### config.mk
export PLATFORM = asap7
export DESIGN_NAME = cnn_frame_scheduler
export DESIGN_NICKNAME = d
export VERILOG_FILES = /design/src/rtl/cnn_sched_pkg.sv /design/src/rtl/sched_watchdog.sv /design/src/rtl/cnn_frame_scheduler.sv
export SDC_FILE = /design/constraint.sdc
export NUM_CORES = 1
export LEC_CHECK = 0
export BUFFER_PORTS_ARGS = -buffer_cell BUFx4_ASAP7_75t_R
export CAP_MARGIN = 20
export CORE_MARGIN = 1
export CORE_UTILIZATION = 35
export CORNER = TC
export DETAILED_ROUTE_END_ITERATION = 10
export PLACE_DENSITY = 0.61
export SLEW_MARGIN = 20
export SYNTH_ARGS = -nofsm -noshare
export SYNTH_HDL_FRONTEND = slang
export SYNTH_SLANG_ARGS = --single-unit
### constraint.sdc
# times in ps, capacitances in fF
create_clock -name clk -period 510 [get_ports clk]
set_clock_uncertainty 10 [all_clocks]
set_input_delay 0 -clock clk [delete_from_list [all_inputs] [get_ports clk]]
set_output_delay 0 -clock clk [all_outputs]
set_load 0.5 [all_outputs]
### src/rtl/cnn_sched_pkg.sv
// Shared types and default geometry for the conv2 frame scheduler.
package cnn_sched_pkg;

  typedef enum logic [2:0] {
    ST_IDLE,
    ST_FEED,
    ST_COMPUTE,
    ST_DONE,
    ST_ERR
  } sched_state_t;

  // 12x12 pooled layer-1 frame in, 4x4 pooled conv2 results out
  localparam int unsigned L2_IN_PIXELS  = 144;
  localparam int unsigned L2_OUT_PIXELS = 16;

endpackage

### src/rtl/sched_watchdog.sv
// Idle-gap watchdog: counts cycles between kicks while run is high and
// flags when the gap reaches TIMEOUT_CYCLES-1.
module sched_watchdog #(
  parameter int unsigned TIMEOUT_CYCLES = 65535,
  parameter int unsigned CNT_W          = 16
) (
  input  logic clk,
  input  logic rst_n,
  input  logic kick,
  input  logic run,
  output logic expired
);

  logic [CNT_W-1:0] cnt;

  assign expired = run && (cnt == CNT_W'(TIMEOUT_CYCLES - 1));

  // Gap counter: cleared by a kick, otherwise advances while running
  always_ff @(posedge clk or negedge rst_n) begin
    if (!rst_n) begin
      cnt <= '0;
    end else if (kick) begin
      cnt <= '0;
    end else if (run && !expired) begin
      cnt <= cnt + 1'b1;
    end
  end

endmodule

### src/rtl/cnn_frame_scheduler.sv
// Frame-level sequencer for the conv2 stage: admits one pooled frame per
// start, counts conv2 results, reports completion, drops and stalls.
// Optional build macro SCHED_PERF_EN adds a per-frame cycle counter.
module cnn_frame_scheduler
  import cnn_sched_pkg::*;
#(
  parameter int unsigned IN_PIXELS      = L2_IN_PIXELS,
  parameter int unsigned OUT_PIXELS     = L2_OUT_PIXELS,
  parameter int unsigned TIMEOUT_CYCLES = 65535,
  parameter int unsigned CNT_W          = 16
) (
  input  logic             clk,
  input  logic             rst_n,
  input  logic             start,
  input  logic             clear,
  input  logic             src_valid,
  output logic             l2_valid_in,
  input  logic             l2_out_valid,
  output logic             busy,
  output logic             frame_done,
  output logic             err_drop,
  output logic             timeout,
  output logic [CNT_W-1:0] drop_cnt,
  output logic [31:0]      frame_cycles
);

  localparam int unsigned IN_W  = (IN_PIXELS  > 1) ? $clog2(IN_PIXELS)  : 1;
  localparam int unsigned OUT_W = (OUT_PIXELS > 1) ? $clog2(OUT_PIXELS) : 1;

  sched_state_t     state;
  logic [IN_W-1:0]  in_cnt;
  logic [OUT_W-1:0] out_cnt;
  logic             in_feed;
  logic             in_comp;
  logic             busy_st;
  logic             drop;
  logic             kick;
  logic             expired;

  assign in_feed = (state == ST_FEED);
  assign in_comp = (state == ST_COMPUTE);
  assign busy_st = in_feed || in_comp;
  assign drop    = src_valid && !in_feed;
  assign kick    = ((state == ST_IDLE) && start) ||
                   (in_feed && src_valid) ||
                   (in_comp && l2_out_valid);

  // Data bypasses this block; only the valid is gated, with zero latency
  assign l2_valid_in = in_feed && src_valid;

  sched_watchdog #(
    .TIMEOUT_CYCLES (TIMEOUT_CYCLES),
    .CNT_W          (CNT_W)
  ) u_watchdog (
    .clk     (clk),
    .rst_n   (rst_n),
    .kick    (kick),
    .run     (busy_st),
    .expired (expired)
  );

  // Frame FSM with registered busy/frame_done/timeout; a counted event
  // takes priority over a watchdog expiry on the same edge
  always_ff @(posedge clk or negedge rst_n) begin
    if (!rst_n) begin
      state      <= ST_IDLE;
      in_cnt     <= '0;
      out_cnt    <= '0;
      busy       <= 1'b0;
      frame_done <= 1'b0;
      timeout    <= 1'b0;
    end else begin
      frame_done <= 1'b0;
      case (state)
        ST_IDLE: begin
          if (start) begin
            state   <= ST_FEED;
            in_cnt  <= '0;
            out_cnt <= '0;
            busy    <= 1'b1;
          end
        end
        ST_FEED: begin
          if (src_valid) begin
            if (in_cnt == IN_W'(IN_PIXELS - 1)) begin
              state <= ST_COMPUTE;
            end else begin
              in_cnt <= in_cnt + 1'b1;
            end
          end else if (expired) begin
            state   <= ST_ERR;
            busy    <= 1'b0;
            timeout <= 1'b1;
          end
        end
        ST_COMPUTE: begin
          if (l2_out_valid) begin
            if (out_cnt == OUT_W'(OUT_PIXELS - 1)) begin
              state      <= ST_DONE;
              busy       <= 1'b0;
              frame_done <= 1'b1;
            end else begin
              out_cnt <= out_cnt + 1'b1;
            end
          end else if (expired) begin
            state   <= ST_ERR;
            busy    <= 1'b0;
            timeout <= 1'b1;
          end
        end
        ST_DONE: begin
          state <= ST_IDLE;
        end
        ST_ERR: begin
          if (clear) begin
            state   <= ST_IDLE;
            timeout <= 1'b0;
          end
        end
        default: begin
          state   <= ST_IDLE;
          busy    <= 1'b0;
          timeout <= 1'b0;
        end
      endcase
    end
  end

  // Dropped-beat accounting; clear wins but still flags a beat it drops
  always_ff @(posedge clk or negedge rst_n) begin
    if (!rst_n) begin
      drop_cnt <= '0;
      err_drop <= 1'b0;
    end else if (clear) begin
      drop_cnt <= '0;
      err_drop <= drop;
    end else if (drop) begin
      err_drop <= 1'b1;
      if (drop_cnt != '1) begin
        drop_cnt <= drop_cnt + 1'b1;
      end
    end
  end

`ifdef SCHED_PERF_EN
  logic [31:0] perf_cnt;

  // Frame latency: restart on FEED entry, count busy cycles, latch in DONE
  always_ff @(posedge clk or negedge rst_n) begin
    if (!rst_n) begin
      perf_cnt     <= '0;
      frame_cycles <= '0;
    end else begin
      if ((state == ST_IDLE) && start) begin
        perf_cnt <= '0;
      end else if (busy_st) begin
        perf_cnt <= perf_cnt + 1'b1;
      end
      if (state == ST_DONE) begin
        frame_cycles <= perf_cnt;
      end
    end
  end
`else
  assign frame_cycles = '0;
`endif

endmodule

### asap7_excerpts/config.mk
# Some lines of asap7/config.mk
# A value set with ?= is a default, which the design's own settings replace.
export DONT_USE_CELLS          = *x1p*_ASAP7* *xp*_ASAP7*
export DONT_USE_CELLS          += SDF* ICG*
export IO_PLACER_H             ?= M4
export IO_PLACER_V             ?= M5
export MIN_ROUTING_LAYER       ?= M2
export MIN_CLK_ROUTING_LAYER   ?= M4
export MAX_ROUTING_LAYER       ?= M7
### asap7_excerpts/tech.lef
# Some lines of asap7/lef/asap7_tech_1x_201209.lef
LAYER M2
  TYPE ROUTING ;
  DIRECTION HORIZONTAL ;
  WIDTH 0.018 ;
  PITCH 0.045 0.036 ;
END M2
LAYER M3
  TYPE ROUTING ;
  DIRECTION VERTICAL ;
  PITCH 0.036 ;
  WIDTH 0.018 ;
END M3
LAYER M4
  TYPE ROUTING ;
  DIRECTION HORIZONTAL ;
  PITCH 0.048 ;
  WIDTH 0.024 ;
END M4
LAYER M5
  TYPE ROUTING ;
  DIRECTION VERTICAL ;
  PITCH 0.048 ;
  WIDTH 0.024 ;
END M5
LAYER M6
  TYPE ROUTING ;
  DIRECTION HORIZONTAL ;
  PITCH 0.064 ;
  WIDTH 0.032 ;
END M6
LAYER M7
  TYPE ROUTING ;
  DIRECTION VERTICAL ;
  PITCH 0.064 ;
  WIDTH 0.032 ;
  TYPE ROUTING ;
  DIRECTION VERTICAL ;
END M7
# Some lines of asap7/lef/asap7sc7p5t_28_R_1x_220121a.lef
SITE asap7sc7p5t
  CLASS CORE ;
  SIZE 0.054 BY 0.270 ;
END asap7sc7p5t
### asap7_excerpts/setRC.tcl
# Some lines of asap7/setRC.tcl
# Resistance in kohm and capacitance in fF, per um of wire. Final timing uses extracted values instead.
set_layer_rc -layer M2 -resistance 4.62311E-02 -capacitance 1.84542E-01
set_layer_rc -layer M3 -resistance 3.63251E-02 -capacitance 1.53955E-01
set_layer_rc -layer M4 -resistance 2.03083E-02 -capacitance 1.89434E-01
set_layer_rc -layer M5 -resistance 1.93005E-02 -capacitance 1.71593E-01
set_layer_rc -layer M6 -resistance 1.18619E-02 -capacitance 1.76146E-01
set_layer_rc -layer M7 -resistance 1.25311E-02 -capacitance 1.47030E-01
set_wire_rc -signal -resistance 3.23151E-02 -capacitance 1.73323E-01
set_wire_rc -clock -resistance 5.13971E-02 -capacitance 1.44549E-01
### asap7_excerpts/cells.lib
/* Excerpt of the cell library that the flow read, with its values unchanged. It holds, for a
   selection of cell families, the type with the most total area after synthesis (run 1). It also
   covers part of the worst setup path after layout (run 1). Delay tables are given for some arcs of
   that path, cut to the rows and columns near its slews and loads. Where several tables fit an
   arc's edges, the slowest sets its delay; tables that set no delay on this path are left out. All
   files have the units and conditions of the first. Other cells, attributes and tables are omitted.
   */
/* asap7/lib/NLDM/asap7sc7p5t_AO_RVT_TT_nldm_211120.lib.gz */
library (asap7sc7p5t_AO_RVT_TT_nldm_211120) {
  delay_model : table_lookup;
  capacitive_load_unit (1,ff);
  leakage_power_unit : "1pW";
  time_unit : "1ps";
  voltage_unit : "1V";
  nom_temperature : 25;
  nom_voltage : 0.7;
  operating_conditions (PVT_0P7V_25C) {
    process : 1;
    temperature : 25;
    voltage : 0.7;
  }
  cell (AO21x1_ASAP7_75t_R) {
    area : 0.08748;
    leakage_power () {
      value : 121.333;
    }
    pin (Y) {
      direction : output;
      function : "(A1 * A2) + (B)";
    }
    pin (A1) {
      direction : input;
      capacitance : 0.556025;
    }
    pin (A2) {
      direction : input;
      capacitance : 0.57002;
    }
    pin (B) {
      direction : input;
      capacitance : 0.570737;
    }
  }
}
/* asap7/lib/NLDM/asap7sc7p5t_INVBUF_RVT_TT_nldm_220122.lib.gz */
library (asap7sc7p5t_INVBUF_RVT_TT_nldm_211120) {
  cell (BUFx2_ASAP7_75t_R) {
    area : 0.0729;
    leakage_power () {
      value : 136.426;
    }
    pin (Y) {
      direction : output;
      function : "A";
    }
    pin (A) {
      direction : input;
      capacitance : 0.534279;
    }
  }
}
/* asap7/lib/NLDM/asap7sc7p5t_OA_RVT_TT_nldm_211120.lib.gz */
library (asap7sc7p5t_OA_RVT_TT_nldm_211120) {
  lu_table_template (delay_template_7x7_x1) {
    variable_1 : input_net_transition;
    variable_2 : total_output_net_capacitance;
  }
  cell (OA211x2_ASAP7_75t_R) {
    area : 0.11664;
    pin (Y) {
      direction : output;
      function : "(A1 * B * C) + (A2 * B * C)";
      timing () {
        related_pin : "C";
        timing_sense : positive_unate;
        timing_type : combinational;
        when : "(A1 * A2 * B)";
        cell_fall (delay_template_7x7_x1) {
          index_1 ("40, 80");
          index_2 ("1.44, 2.88, 5.76");
          values ( \
            "49.774, 53.8421, 60.2916", \
            "64.0913, 68.2256, 74.6866" \
          );
        }
      }
    }
    pin (A1) {
      direction : input;
      capacitance : 0.488092;
    }
    pin (A2) {
      direction : input;
      capacitance : 0.516908;
    }
    pin (B) {
      direction : input;
      capacitance : 0.393812;
    }
    pin (C) {
      direction : input;
      capacitance : 0.404454;
    }
  }
  cell (OA21x2_ASAP7_75t_R) {
    area : 0.10206;
    leakage_power () {
      value : 177.822;
    }
    pin (Y) {
      direction : output;
      function : "(A1 * B) + (A2 * B)";
    }
    pin (A1) {
      direction : input;
      capacitance : 0.554684;
    }
    pin (A2) {
      direction : input;
      capacitance : 0.584891;
    }
    pin (B) {
      direction : input;
      capacitance : 0.572654;
    }
  }
}
/* asap7/lib/NLDM/asap7sc7p5t_SEQ_RVT_TT_nldm_220123.lib */
library (asap7sc7p5t_SEQ_RVT_TT_nldm_220123) {
  lu_table_template (delay_template_7x7) {
    variable_1 : input_net_transition;
    variable_2 : total_output_net_capacitance;
  }
  cell (DFFASRHQNx1_ASAP7_75t_R) {
    area : 0.37908;
    leakage_power () {
      value : 288.555;
    }
    pin (QN) {
      direction : output;
      function : "IQN";
      timing () {
        related_pin : "CLK";
        timing_sense : non_unate;
        timing_type : rising_edge;
        cell_rise (delay_template_7x7) {
          index_1 ("20, 40, 80");
          index_2 ("5.76, 11.52");
          values ( \
            "84.197, 108.496", \
            "89.7751, 114.05", \
            "97.6775, 121.97" \
          );
        }
      }
    }
    pin (CLK) {
      direction : input;
      capacitance : 0.462899;
    }
    pin (D) {
      direction : input;
      capacitance : 0.561679;
    }
    pin (RESETN) {
      direction : input;
      capacitance : 0.73979;
    }
    pin (SETN) {
      direction : input;
      capacitance : 1.07945;
    }
    ff (IQN,IQNN) {
      clear : "!SETN";
      clocked_on : "CLK";
      next_state : "!D";
      preset : "!RESETN";
    }
  }
}
/* asap7/lib/NLDM/asap7sc7p5t_SIMPLE_RVT_TT_nldm_211120.lib.gz */
library (asap7sc7p5t_SIMPLE_RVT_TT_nldm_211120) {
  lu_table_template (delay_template_7x7_x1) {
    variable_1 : input_net_transition;
    variable_2 : total_output_net_capacitance;
  }
  cell (AND2x2_ASAP7_75t_R) {
    area : 0.08748;
    pin (Y) {
      direction : output;
      function : "(A * B)";
      timing () {
        related_pin : "B";
        timing_sense : positive_unate;
        timing_type : combinational;
        cell_rise (delay_template_7x7_x1) {
          index_1 ("40, 80, 160");
          index_2 ("2.88, 5.76, 11.52");
          values ( \
            "32.8519, 39.2134, 50.9233", \
            "39.6315, 46.0417, 57.8838", \
            "48.6958, 55.1477, 66.9493" \
          );
        }
        cell_fall (delay_template_7x7_x1) {
          index_1 ("40, 80");
          index_2 ("5.76, 11.52");
          values ( \
            "39.3245, 49.0644", \
            "48.9381, 58.8166" \
          );
        }
      }
    }
    pin (A) {
      direction : input;
      capacitance : 0.483326;
    }
    pin (B) {
      direction : input;
      capacitance : 0.526322;
    }
  }
  cell (AND3x1_ASAP7_75t_R) {
    area : 0.08748;
    pin (Y) {
      direction : output;
      function : "(A * B * C)";
      timing () {
        related_pin : "C";
        timing_sense : positive_unate;
        timing_type : combinational;
        cell_rise (delay_template_7x7_x1) {
          index_1 ("20, 40");
          index_2 ("2.88, 5.76, 11.52");
          values ( \
            "36.2138, 48.0218, 70.8849", \
            "39.3041, 51.1692, 74.0579" \
          );
        }
      }
    }
    pin (A) {
      direction : input;
      capacitance : 0.589755;
    }
    pin (B) {
      direction : input;
      capacitance : 0.553015;
    }
    pin (C) {
      direction : input;
      capacitance : 0.55229;
    }
  }
  cell (NOR2x1_ASAP7_75t_R) {
    area : 0.08748;
    pin (Y) {
      direction : output;
      function : "(!A * !B)";
      timing () {
        related_pin : "B";
        timing_sense : negative_unate;
        timing_type : combinational;
        cell_fall (delay_template_7x7_x1) {
          index_1 ("40, 80, 160");
          index_2 ("2.88, 5.76");
          values ( \
            "26.2043, 36.3938", \
            "35.1044, 48.7026", \
            "47.2917, 66.0905" \
          );
        }
      }
    }
    pin (A) {
      direction : input;
      capacitance : 1.00136;
    }
    pin (B) {
      direction : input;
      capacitance : 1.01718;
    }
  }
}
**After elaboration in Yosys (flattened, before gate mapping)**

Cells that the tools add are included.
Widths: inputs -> output; s select.

- Flip-flop bits (word level): 51
- Input bits: 6

- $add $sub $neg: 4
- Eq/ne operators: 18
- Multiplexer cells: 37
- Bitwise operators: 2
- Reduce and logical (&&, ||, !) cells: 25

Operators by type and width:

| kind | number |
|---|---|
| $mux 16 | 5 |
| $add 16x1->16 const B | 2 |
| $mux 8 | 3 |
| $mux 3 | 7 |
| $reduce_and 4->1 | 5 |
| $eq 16x16->1 const B | 1 |
| $ne 16x16->1 const B | 1 |
| $ne 2x2->1 const B | 8 |
| $pmux 8 s2 | 1 |
| $mux 1 | 14 |
| $mux 4 | 3 |
| $pmux 3 s4 | 1 |
| $reduce_bool 2->1 | 5 |
| $add 8x1->8 const B | 1 |
| $eq 8x8->1 const B | 1 |
| $pmux 1 s4 | 2 |
| $pmux 4 s2 | 1 |
| $eq 3x2->1 const B | 2 |
| $logic_and 1x1->1 | 6 |
| $ne 3x2->1 const B | 2 |
| $add 4x1->4 const B | 1 |
| $eq 4x4->1 const B | 1 |
| $reduce_or 2->1 | 2 |
| $eq 3x1->1 const B | 1 |
| 6 further kinds | 10 |

**Depth between registers and ports, before layout**

Gate-level depths: netlist (run 1).

- Depth after elaboration: 7
- Depth in mapped cells: 8
- Mapped depth without buffers: 6

**Modules after synthesis**

A second synthesis (run 1) with hierarchy kept.

- Cell total of the unflattened synthesis: 347
- Area, all modules: 46.364 µm²

Modules (own cells, without submodules):

| module | instances | cells each | area an instance (µm²) |
|---|---|---|---|
| cnn_frame_scheduler | 1 | 271 | 34.103 |
| sched_watchdog | 1 | 76 | 12.262 |

**Worst setup path after synthesis (run 1)**

Ideal clock, no wire load.

- Path kind: register to register
- From: reg u_watchdog.cnt[1]
- To: reg u_watchdog.cnt[13]
- Arrival time: 283.0 ps
- Required time: 481.5 ps
- Path slack: 198.5 ps
- Stages on the path, launching flop included: 6
- Path buffers: 0
- Path through: DFFASRHQNx1 OR4x1 OR4x2 OR5x1 XOR2x2 AND2x4

- Cells in the longest elaborated chain, start to end: 5

RTL lines:

| what | line | text |
|---|---|---|
| start: declaration | sched_watchdog.sv:14 | `logic [CNT_W-1:0] cnt;` |
| start signal: assignment | sched_watchdog.sv:25 | `cnt <= cnt + 1'b1;` |
| parallel branches: the longest is 5 deep, another holds $add 16x1->16 | n/a |  |

Parallel ways; which one is timed is not known. The select of a mux whose other input is x is not followed.
A chain may end at the register's enable or synchronous reset.

**Final worst setup path (run 1)**

- From: reg state[2]
- To: reg u_watchdog.cnt[10]

- Cells in the longest elaborated chain, start to end: 6

RTL lines:

| what | line | text |
|---|---|---|
| start: declaration | cnn_frame_scheduler.sv:30 | `sched_state_t state;` |
| start signal: assignment | cnn_frame_scheduler.sv:66 | `state <= ST_IDLE;` |
| start signal: assignment | cnn_frame_scheduler.sv:77 | `state <= ST_FEED;` |
| start signal: assignment | cnn_frame_scheduler.sv:86 | `state <= ST_COMPUTE;` |
| $eq 3x1->1 / $eq 3x2->1 (equally long branches) | cnn_frame_scheduler.sv:40, cnn_frame_scheduler.sv:41 |  |
| $logic_or 1x1->1 | cnn_frame_scheduler.sv:42 | `assign busy_st = in_feed \|\| in_comp;` |
| $logic_and 1x1->1 | sched_watchdog.sv:16 | `assign expired = run && (cnt == CNT_W'(TIMEOUT_CYCLES - 1));` |
| $logic_not 1->1 | sched_watchdog.sv:24 | `end else if (run && !expired) begin` |
| $logic_and 1x1->1 | sched_watchdog.sv:24 |  |
| $reduce_bool 2->1 (no line) | n/a |  |

Several ways; a longest one is shown, not always the timed one.

**Use of the excerpt's cells after synthesis (run 1)**

Cells by type:

| library cell | number | area of all instances (µm²) |
|---|---|---|
| DFFASRHQNx1 | 51 | 19.333 |
| BUFx2 | 36 | 2.624 |
| OA21x2 | 23 | 2.347 |
| AO21x1 | 22 | 1.925 |
| AND3x1 | 18 | 1.575 |
| NOR2x1 | 14 | 1.225 |
| AND2x2 | 12 | 1.050 |
| OA211x2 | 7 | 0.816 |
| types not in the excerpt (31) | 154 | 14.493 |
| total | 337 | 45.388 |

**Slew, load and delay along the final worst setup path (run 1)**

Loads are pin plus wire capacitance. Wire resistance can move a delay away from a plain table lookup.

- Path kind: register to register
- Clock arrival at the launching flip-flop: 60.2 ps

Arc by arc:

| library cell | pins | transitions | wire delay to the input (ps) | slew at the input (ps) | fanout | load (fF) | arc delay (ps) |
|---|---|---|---|---|---|---|---|
| DFFASRHQNx1 | CLK -> QN | rise -> rise | 0.0 | 30.1 | 12 | 9.26 | 101.4 |
| AND2x2 | B -> Y | rise -> rise | 0.8 | 96.3 | 6 | 4.05 | 44.0 |
| AND3x1 | C -> Y | rise -> rise | 0.2 | 25.2 | 8 | 7.30 | 54.6 |
| NOR2x1 | B -> Y | rise -> fall | 0.8 | 72.7 | 6 | 3.89 | 37.8 |
| AND2x2 | B -> Y | fall -> fall | 0.5 | 44.2 | 14 | 9.77 | 45.7 |
| OA211x2 | C -> Y | fall -> fall | 3.0 | 41.9 | 1 | 0.63 | 48.2 |

- Arrival time: 397.3 ps
- Required time: 555.6 ps
- Path slack: 158.3 ps

==> summary.txt, run 1 <==
Clocking
  • Reg clk slew, reported paths: 30 ps
  • Sink count of the clock tree: 51
  • Cts repair resizes: 0
  • CTS Buffer Depth: 2
  • TritonCTS clock tree: built
  • Root Buffer: BUFx4_ASAP7_75t_R
  • Total CTS buffers: 5
  • Setup repair bufs after CTS: 0
  • H-tree levels: 2
  • Worst skew pair latency: roughly 60 ps

Synthesis
  • Mean instance size in the synthesized netlist: 0.135 um2
  • Yosys top cell area share: 42.6%
  • Number of warnings printed during yosys synthesis: 1
  • Largest cells by area after synthesis: DFFASRHQNx1_ASAP7_75t_R 43%, BUFx2_ASAP7_75t_R 5.8%, OA21x2_ASAP7_75t_R 5.2%
  • Gate count of the mapped netlist: 337
  • Post-synth design cell area: 45.4 um2
  • Synth top cells by count: 51 x DFFASRHQNx1_ASAP7_75t_R, 36 x BUFx2_ASAP7_75t_R, 36 x INVx1_ASAP7_75t_R
  • Library cell with the highest instance count after synthesis: DFFASRHQNx1_ASAP7_75t_R
  • Cell type contributing the most total cell area after synthesis: DFFASRHQNx1_ASAP7_75t_R
  • Synthesized flop and latch total: 51
  • Number of distinct library cells after synthesis: 39
  • Most instantiated flip-flop cell in the synthesis netlist: DFFASRHQNx1_ASAP7_75t_R
  • Share of flip-flops with an asynchronous set or reset after synthesis: 100%
  • Sequential share of the synthesized area: 42.6%

Pwr
  • Maximum resistive drop on vdd: approximately 0.0025 V
  • Power density cells: 6780 mW/mm2
  • Net Switching: 143 uW
  • Clk pwr share: 19.2%
  • Part of the power in combinational logic: 44.1%
  • Total Power Consumption: 357 uW
  • Reg power frac: a little over a third
  • Internal power of the cells: 214 uW
  • Leak Pwr: 0.0370 uW
  • Sw frac: 40.2%

Run
  • Max Cap Violations: 0

Cells and area
  • Number of diodes: 0
  • Util after Layout: 42.0%
  • Ratio of cells with drive above 1 in the final layout: roughly 28%
  • Post-route design area: around 53 um2
  • Area of the multi-input gates: between 20 and 25 um2
  • Combined flip-flop and latch cell area: 19.3 um2
  • Nets: 429
  • Filler cells: 656
  • Layout overhead on the synthesized area: 16.1%
  • Final instance count without filler cells: 505

Die
  • Die extent in y: 13.4 um
  • Count of pins on the block boundary: about 60
  • Effective utilization at floorplan: 36.2%
  • Placeable core region: between 100 and 150 um2
  • Die Outline Area: 179 um2
  • Count of standard-cell rows: 41
  • Die Width: 13.4 um

STA
  • Relative max-transition margin: 28.8%
  • RSZ-0062 raised after global routing: no
  • Final critical-path share of the clock period: 69.0%
  • Post-route minimum period: between 300 and 400 ps
  • Total negative setup slack: 0 ps
  • Maximum operating frequency: 2840 MHz
  • Hold violation total from the final report: 0
  • Count of endpoints failing setup in the final report: 0
  • Worst-margin pin slew: 228 ps
  • Final Max Slew Viols: 0

Routing
  • Post-detailed-route DRC marker count: 0
  • Number of DRC violations after detailed-routing iteration 0: 76
  • Wire length on M3: 383 um
  • Length of the first detailed-routing pass in iterations: 3
  • Number of vias after detailed routing: 3260
  • Total routed wirelength: 827 um
  • Routed WL per cell: roughly 1.6 um
  • M2 layer wirelength in the final routing: 341 um
  • M4 wire len: between 70 and 80 um
  • Via density: between 6 and 7
  • Final ANT Viol Nets: 0

Global route
  • Grt ovf: 0
  • Via count of the first global-routing pass: ~3000
  • Global-route wire length before repair: 1380 um
  • Pin count of the biggest net entering global routing: 52
  • Total GRT Usage: under 10%

Worst setup path
  • Critical path data required time: around 560 ps
  • Startpoint of the worst register-to-register path: state[2]
  • Number of cells on the worst reg-to-reg path: 5
  • Class of the most critical setup path: reg -> reg
  • Startpoint type of the worst setup path: flip-flop
  • Critical path capture point type: flip-flop
  • Worst reg2reg setup slack: 158 ps
  • Startpoint of the worst setup timing path: state[2]
  • Critical Path AT: 397 ps
  • Worst-path maximum fanout: 14
  • Reg2reg end: u_watchdog.cnt[10]
  • Crit path to: u_watchdog.cnt[10]

Placed design
  • Global placer's final weighted congestion: 0.537
  • Inst Count DP: 486
  • Number of port buffers: 26
  • Half-perimeter wire length after placement: around 610 um
  • Placed cell area: 50.9 um2

Hold path
  • Min-delay worst type: in -> async

Run status
  • Outcome: finished clean
[power by group through the flow]
stage                     sequential (uW)  clock [uW]  combinational (uW)
after CTS                             131        70.6                 158
after detailed placement              133           0                 155
after global placement                134           0                 155
final                                 131        68.8                 158
after floorplan                       125           0                 150
after global routing                  133        73.9                 166
[area by class of cell]
cell class | count | area share, %
Clock buffer | 7 | 1.69
Inverter | 37 | 3.10
Multi-Input combinational cell | 207 | 40.4
Sequential cell | 51 | 36.7
Tap cell | 82 | 4.54
Tie cell | 83 | 6.89
Timing Repair Buffer | 38 | 6.69
[cells in the final DEF (no fill, tap or decap), types with 2 or more instances in the layout]
cell type	instances
XNOR2x2_ASAP7_75t_R	2
OR5x1_ASAP7_75t_R	3
AND3x2_ASAP7_75t_R	2
OA21x2_ASAP7_75t_R	23
AND2x2_ASAP7_75t_R	12
OA211x2_ASAP7_75t_R	7
OR3x1_ASAP7_75t_R	19
TIELOx1_ASAP7_75t_R	32
NAND2x1_ASAP7_75t_R	15
XOR2x2_ASAP7_75t_R	5
OR4x2_ASAP7_75t_R	3
INVx1_ASAP7_75t_R	36
AO21x1_ASAP7_75t_R	22
OR4x1_ASAP7_75t_R	14
AND3x1_ASAP7_75t_R	18
TIEHIx1_ASAP7_75t_R	51
AOI21x1_ASAP7_75t_R	3
OAI21x1_ASAP7_75t_R	12
DFFASRHQNx1_ASAP7_75t_R	51
BUFx2_ASAP7_75t_R	12
AO32x1_ASAP7_75t_R	5
AOI211x1_ASAP7_75t_R	2
NOR2x1_ASAP7_75t_R	14
BUFx4_ASAP7_75t_R	31
AND4x1_ASAP7_75t_R	5
OR2x2_ASAP7_75t_R	10
[cells by family after synthesis]
family	share of synthesized area (%)
xor gates and xnor gates	2.47
DFF	42.6
buffers and inverters	10.3
other	0.193
AOI/OAI and AO/OA	20.3
and+or+nand+nor	24.2
[per-layer routing]
metal / global-route usage [%] / up-vias / part of all wire, %
M7: 0 / - / 0
M6: 0 / 0 / 0
M3: 10.9 / 174 / 46
M4: 2.03 / 41 / 8.6
M5: 1.86 / 0 / 3.6
M2: 14.1 / 1814 / 41
M1: - / 1231 / -
[metrics by stage]
stage                     hold slack [ps]  worst slack (ps)
after floorplan                     -31.2               198
after global placement               19.4               170
after detailed placement             19.8               168
after CTS                            7.82               163
after global routing                 8.93               149
final                                7.31               158
[repair_timing]
action	CTS	global route
setup endpoints to repair	0	0
hold endpoints to repair	63	0
hold buffers	12	0
[registers in the layout, summed over array words and instances, names as in the netlist]
register,cells
drop_cnt,16
u_watchdog.cnt,16
busy,1
frame_done,1
timeout,1
state,3
out_cnt,4
err_drop,1
in_cnt,8
[critical path: stages (launching register included)]
cell                     delay, ps
DFFASRHQNx1_ASAP7_75t_R        101
AND2x2_ASAP7_75t_R              44
AND3x1_ASAP7_75t_R              55
NOR2x1_ASAP7_75t_R              38
AND2x2_ASAP7_75t_R              46
OA211x2_ASAP7_75t_R             48
[worst min path at each step]
stage / startpoint / end / slack [ps] / depth (start not counted)
after global routing: src_valid / state[2] / 9 / 5
after detailed placement: rst_n / out_cnt[2] / 20 / 1
after global placement: rst_n / out_cnt[2] / 19 / 1
after floorplan: rst_n / busy / -31 / 0
final: rst_n / frame_done / 7 / 3
after CTS: clear / drop_cnt[5] / 8 / 5
Note: power is estimated with default switching activity, not from simulation.
==> inputs of run 2 (changes only) <==
Clock period 510 ps to 340 ps, I/O delays scaled along.
==> summary.txt, run 2 (same netlist as run 1, synthesis figures left out) <==
Pwr
  • Leak Pwr: 0.0395 uW
  • Power density cells: around 10000 mW/mm2
  • Total Power Consumption: around 560 uW
  • Maximum resistive drop on vdd: 0.00275 V

Routing
  • Number of vias after detailed routing: 3314
  • Via density: 6.37
  • Final ANT Viol Nets: 0
  • Routed WL per cell: about 1.6 um
  • Number of DRC violations after detailed-routing iteration 0: 92
  • Post-detailed-route DRC marker count: 0
  • Total routed wirelength: roughly 860 um
  • Length of the first detailed-routing pass in iterations: 4

Clocking
  • TritonCTS clock tree: built
  • Reg clk slew, reported paths: 27 ps
  • Total CTS buffers: 5
  • Worst skew pair latency: 60 ps
  • CTS Buffer Depth: 2
  • Sink count of the clock tree: 51
  • Root Buffer: BUFx4_ASAP7_75t_R
  • H-tree levels: 2

Die
  • Count of standard-cell rows: 41
  • Count of pins on the block boundary: ~60
  • Die extent in y: 13.4 um
  • Die Outline Area: 179 um2
  • Placeable core region: approximately 130 um2
  • Effective utilization at floorplan: 36.2%
  • Die Width: 13.4 um

Worst setup path
  • Crit path to: u_watchdog.cnt[13]
  • Critical path capture point type: flip-flop
  • Worst reg2reg setup slack: 25 ps
  • Startpoint type of the worst setup path: flip-flop
  • Cell chain of the critical path: OR4x1 > OR4x2 > OR5x1 > XOR2x2 > AND2x4
  • Startpoint of the worst setup timing path: u_watchdog.cnt[3]
  • Number of cells on the worst reg-to-reg path: 5
  • Critical Path Slowest Stage Cell: DFFASRHQNx1_ASAP7_75t_R
  • Largest stage delay on the critical path: 71 ps
  • Worst-path maximum fanout: 5
  • Reg2reg end: u_watchdog.cnt[13]
  • Startpoint of the worst register-to-register path: u_watchdog.cnt[3]
  • Critical Path AT: 348 ps
  • Critical path data required time: 373 ps
  • Class of the most critical setup path: reg -> reg

Hold path
  • Min-delay worst type: in -> async

Global route
  • GRT busiest layer: M2
  • Grt ovf: 0
  • M3 track demand over resource: 11.8%
  • Total GRT Usage: 6.08%
  • Pin count of the biggest net entering global routing: 52
  • Via count of the first global-routing pass: 3097
  • Global-route wire length before repair: 1430 um
  • M4 demand-to-capacity share in global routing: 2.18%
  • M2 track demand over resource in global routing: 14.0%

STA
  • Final Max Slew Viols: 0
  • Total negative setup slack: 0 ps
  • Hold violation total from the final report: 1
  • Final Hold Slack: -0.475 ps
  • Count of endpoints failing setup in the final report: 0
  • Post-route minimum period: around 320 ps
  • Final critical-path share of the clock period: 92.8%
  • Worst-margin pin slew: 104 ps
  • Maximum operating frequency: 3170 MHz
  • RSZ-0062 raised after global routing: no
  • Relative max-transition margin: 67.5%

Cells and area
  • Largest registers in the final layout: drop_cnt: 16 flops, u_watchdog.cnt: 16 flops, in_cnt: 8 flops
  • Nets: 443
  • Number of diodes: 0
  • Layout overhead on the synthesized area: 19.6%
  • Ratio of cells with drive above 1 in the final layout: 30.1%
  • Leading cell types in the layout, fill and taps excluded: 51 x DFFASRHQNx1_ASAP7_75t_R, 51 x TIEHIx1_ASAP7_75t_R, 36 x INVx1_ASAP7_75t_R, 32 x TIELOx1_ASAP7_75t_R, 31 x BUFx4_ASAP7_75t_R

Placed design
  • Number of port buffers: 26
  • Global placer's final weighted congestion: 0.531
  • Half-perimeter wire length after placement: ~620 um

Run status
  • Failing checks: negative hold slack
  • Outcome: finished with violations

Run
  • Max Cap Violations: 0
run 2: cell types whose count changed in the layout (fill, tap and decap cells not counted), sizes merged:
| cell | previous run | this run |
|---|---|---|
| BUF | 45 | 60 |
run 2: final cells by class:
type	instances	area, um2
clock buffers	8	0.933
fillers	694	71.2
inverters	37	1.63
multi-input cells	207	21.3
flip-flops and latches	51	19.3
well taps	82	2.39
tie cells	83	3.63
repair buffers	52	5.07
run 2: worst max-delay path: cells and delay by family (launching register included):
kind	cells	cell delay, ps
and+or+nand+nor	4	181
DFF	1	71
xor gates and xnor gates	1	36
run 2: routing by layer:
metal	vias up	wire (um)
M7	-	0
M6	0	0
M5	0	31
M4	43	71
M3	167	416
M2	1844	337
M1	1260	-
run 2: what timing repair did:
action | 4_1_cts | 5_1_grt
setup buffers | 0 | 0
hold buffers | 10 | 2
endpoints found under the hold margin | 62 | 14
resized for setup | 0 | 0
run 2: stage by stage:
step	hold WS (ps)	instance area (um2)	setup slack [ps]	cells	utilization, %
after floorplan	-31.2	48.9	28.5	418	-
after global placement	18.8	52.0	31.9	498	41.4
after detailed placement	19.1	52.0	29.7	498	41.4
after CTS	7.18	53.7	25.2	516	42.7
after global routing	1.43	54.3	18.1	520	43.3
final	-0.475	54.3	24.6	520	43.3
run 2: worst min path at each step:
stage	endpoint	cells past startpoint	start	slack [ps]
after floorplan	busy	0	rst_n	-31
after global placement	frame_done	1	rst_n	19
after detailed placement	frame_done	1	rst_n	19
after CTS	drop_cnt[5]	5	clear	7
after global routing	frame_done	5	rst_n	1
final	frame_done	5	rst_n	-0.5
run 2: where the power goes:
part / total [uW] / internal, uW / switching, uW / leakage, uW
sequential: 179 / 155 / 23.9 / 0.00750
combinational: 277 / 134 / 143 / 0.0308
clock: 103 / 49.3 / 54.2 / 0.00114
total: 559 / 338 / 221 / 0.0395
==> inputs of run 3 (changes only) <==
Settings changed: PLACE_DENSITY 0.61 to 0.59.
==> summary.txt, run 3 (same netlist as run 1, synthesis figures left out) <==
Worst setup path
  • Class of the most critical setup path: reg -> reg
  • Startpoint type of the worst setup path: flip-flop
  • Worst-path maximum fanout: 13
  • Critical Path AT: 363 ps
  • Critical path data required time: 387 ps
  • Critical path capture point type: flip-flop
  • Worst reg2reg setup slack: 24 ps

Clocking
  • Setup repair bufs after CTS: 0
  • CTS Buffer Depth: 2
  • Count of hold buffers inserted by post-cts repair: 10
  • H-tree levels: 2
  • Root Buffer: BUFx4_ASAP7_75t_R
  • Reg clk slew, reported paths: 28 ps
  • Sink count of the clock tree: 51
  • TritonCTS clock tree: built
  • Worst skew pair latency: 59 ps
  • Cts repair resizes: 0
  • Total CTS buffers: 5

Die
  • Die extent in y: 13.4 um
  • Count of standard-cell rows: 41
  • Placeable core region: 126 um2
  • Die Outline Area: 179 um2
  • Count of pins on the block boundary: 59
  • Effective utilization at floorplan: 36.2%
  • Die Width: 13.4 um

Cells and area
  • Number of diodes: 0
  • Util after Layout: 43.0%
  • Layout overhead on the synthesized area: 18.8%
  • Filler cells: 678
  • Nets: 440
  • Largest registers in the final layout: drop_cnt: 16 flops, u_watchdog.cnt: 16 flops, in_cnt: 8 flops
  • Ratio of cells with drive above 1 in the final layout: 29.7%
  • Leading cell types in the layout, fill and taps excluded: 51 x DFFASRHQNx1_ASAP7_75t_R, 51 x TIEHIx1_ASAP7_75t_R, 36 x INVx1_ASAP7_75t_R, 32 x TIELOx1_ASAP7_75t_R, 31 x BUFx4_ASAP7_75t_R

Pwr
  • Internal power of the cells: 352 uW
  • Maximum resistive drop on vdd: ~0.0031 V
  • Reg power frac: 31.6%
  • Part of the power in combinational logic: a little under half
  • Total Power Consumption: approximately 570 uW
  • Sw frac: 38.7%
  • Clk pwr share: 20.9%
  • Net Switching: 222 uW
  • Leak Pwr: 0.0391 uW
  • Power density cells: 10600 mW/mm2

STA
  • Post-route minimum period: 316 ps
  • RSZ-0062 raised after global routing: no
  • Relative max-transition margin: 28.1%
  • Final Max Slew Viols: 0
  • Worst-margin pin slew: 230 ps
  • Count of endpoints failing setup in the final report: 0
  • Total negative setup slack: 0 ps
  • Final critical-path share of the clock period: 92.8%
  • Hold violation total from the final report: 0
  • Slack of the critical path: 24.3 ps
  • Maximum operating frequency: 3170 MHz

Routing
  • Number of DRC violations after detailed-routing iteration 0: 79
  • M4 wire len: 74 um
  • Post-detailed-route DRC marker count: 0
  • Number of vias after detailed routing: roughly 3300
  • Wire length on M3: 419 um
  • M2 layer wirelength in the final routing: roughly 350 um
  • Final ANT Viol Nets: 0
  • Length of the first detailed-routing pass in iterations: 3
  • Via density: 6.29
  • Total routed wirelength: 869 um
  • Routed WL per cell: 1.68 um

Placed design
  • Global placer's final weighted congestion: 0.531
  • Half-perimeter wire length after placement: 639 um
  • Placement Setup Slack: roughly 28 ps
  • Number of port buffers: 26

Global route
  • Via count of the first global-routing pass: approximately 3000
  • Total GRT Usage: 6.06%
  • Global-route wire length before repair: 1420 um
  • Grt ovf: 0
  • Pin count of the biggest net entering global routing: 52

Run status
  • Outcome: finished clean

Run
  • Max Cap Violations: 0

Hold path
  • Min-delay worst type: in -> reg
[run 3: cell count changes in the layout (fill, tap and decap cells not counted)]
| cell | previous run | this run |
|---|---|---|
| BUFx10_ASAP7_75t_R | 0 | 3 |
| BUFx2_ASAP7_75t_R | 13 | 10 |
| BUFx8_ASAP7_75t_R | 2 | 0 |
| BUFx12_ASAP7_75t_R | 1 | 0 |
| BUFx12f_ASAP7_75t_R | 1 | 0 |
| BUFx3_ASAP7_75t_R | 12 | 13 |
[run 3: power by group through the flow]
stage / registers, uW / clock network (uW) / logic [uW]
after global routing: 184 / 129 / 287
final: 181 / 120 / 273
after CTS: 182 / 124 / 273
after detailed placement: 185 / 0 / 270
after floorplan: 188 / 0 / 226
after global placement: 185 / 0 / 269
[run 3: through the flow]
step           hold slack (ps)  std cells  instance area [um2]
4_1_cts                   6.80        517                 53.9
3_5_place_dp              18.9        499                 52.1
2_1_floorplan            -31.2        418                 48.9
5_1_grt                   6.40        517                 53.9
6_report                  7.91        517                 53.9
3_3_place_gp              19.1        499                 52.1
[run 3: routing by layer]
layer	track usage, %	vias up	part of all wire, %
M3	12.1	172	48
M2	13.8	1796	40
M4	1.98	32	8.5
M7	0	-	0
M6	0	0	0
M1	-	1254	-
M5	1.72	0	2.9
[run 3: path summary, 6_finish.rpt]
check                           cells past startpoint           end        start
worst min register to register                      1    out_cnt[3]   out_cnt[3]
max in group asynchronous                           3   drop_cnt[1]        rst_n
min in group asynchronous                           3    out_cnt[2]        rst_n
worst min-delay path                                5   drop_cnt[5]        clear
worst max-delay path                                5  drop_cnt[14]  drop_cnt[2]
worst max register to register                      5  drop_cnt[14]  drop_cnt[2]
[run 3: critical path, cell delays in order, from the launching register on]
cell and delay, ps:
DFFASRHQNx1_ASAP7_75t_R 77, OR3x1_ASAP7_75t_R 55, OR3x1_ASAP7_75t_R 46, OA31x2_ASAP7_75t_R 46, AND2x2_ASAP7_75t_R 35, AO33x2_ASAP7_75t_R 38
[run 3: final cells by class]
type	instances	area [um2]	area share (%)
clock buffers	8	1.12	2.08
well taps	82	2.39	4.43
tie cells	83	3.63	6.73
flip-flops and latches	51	19.3	35.8
multi-input cells	207	21.3	39.5
inverters	37	1.63	3.03
repair buffers	49	4.52	8.38
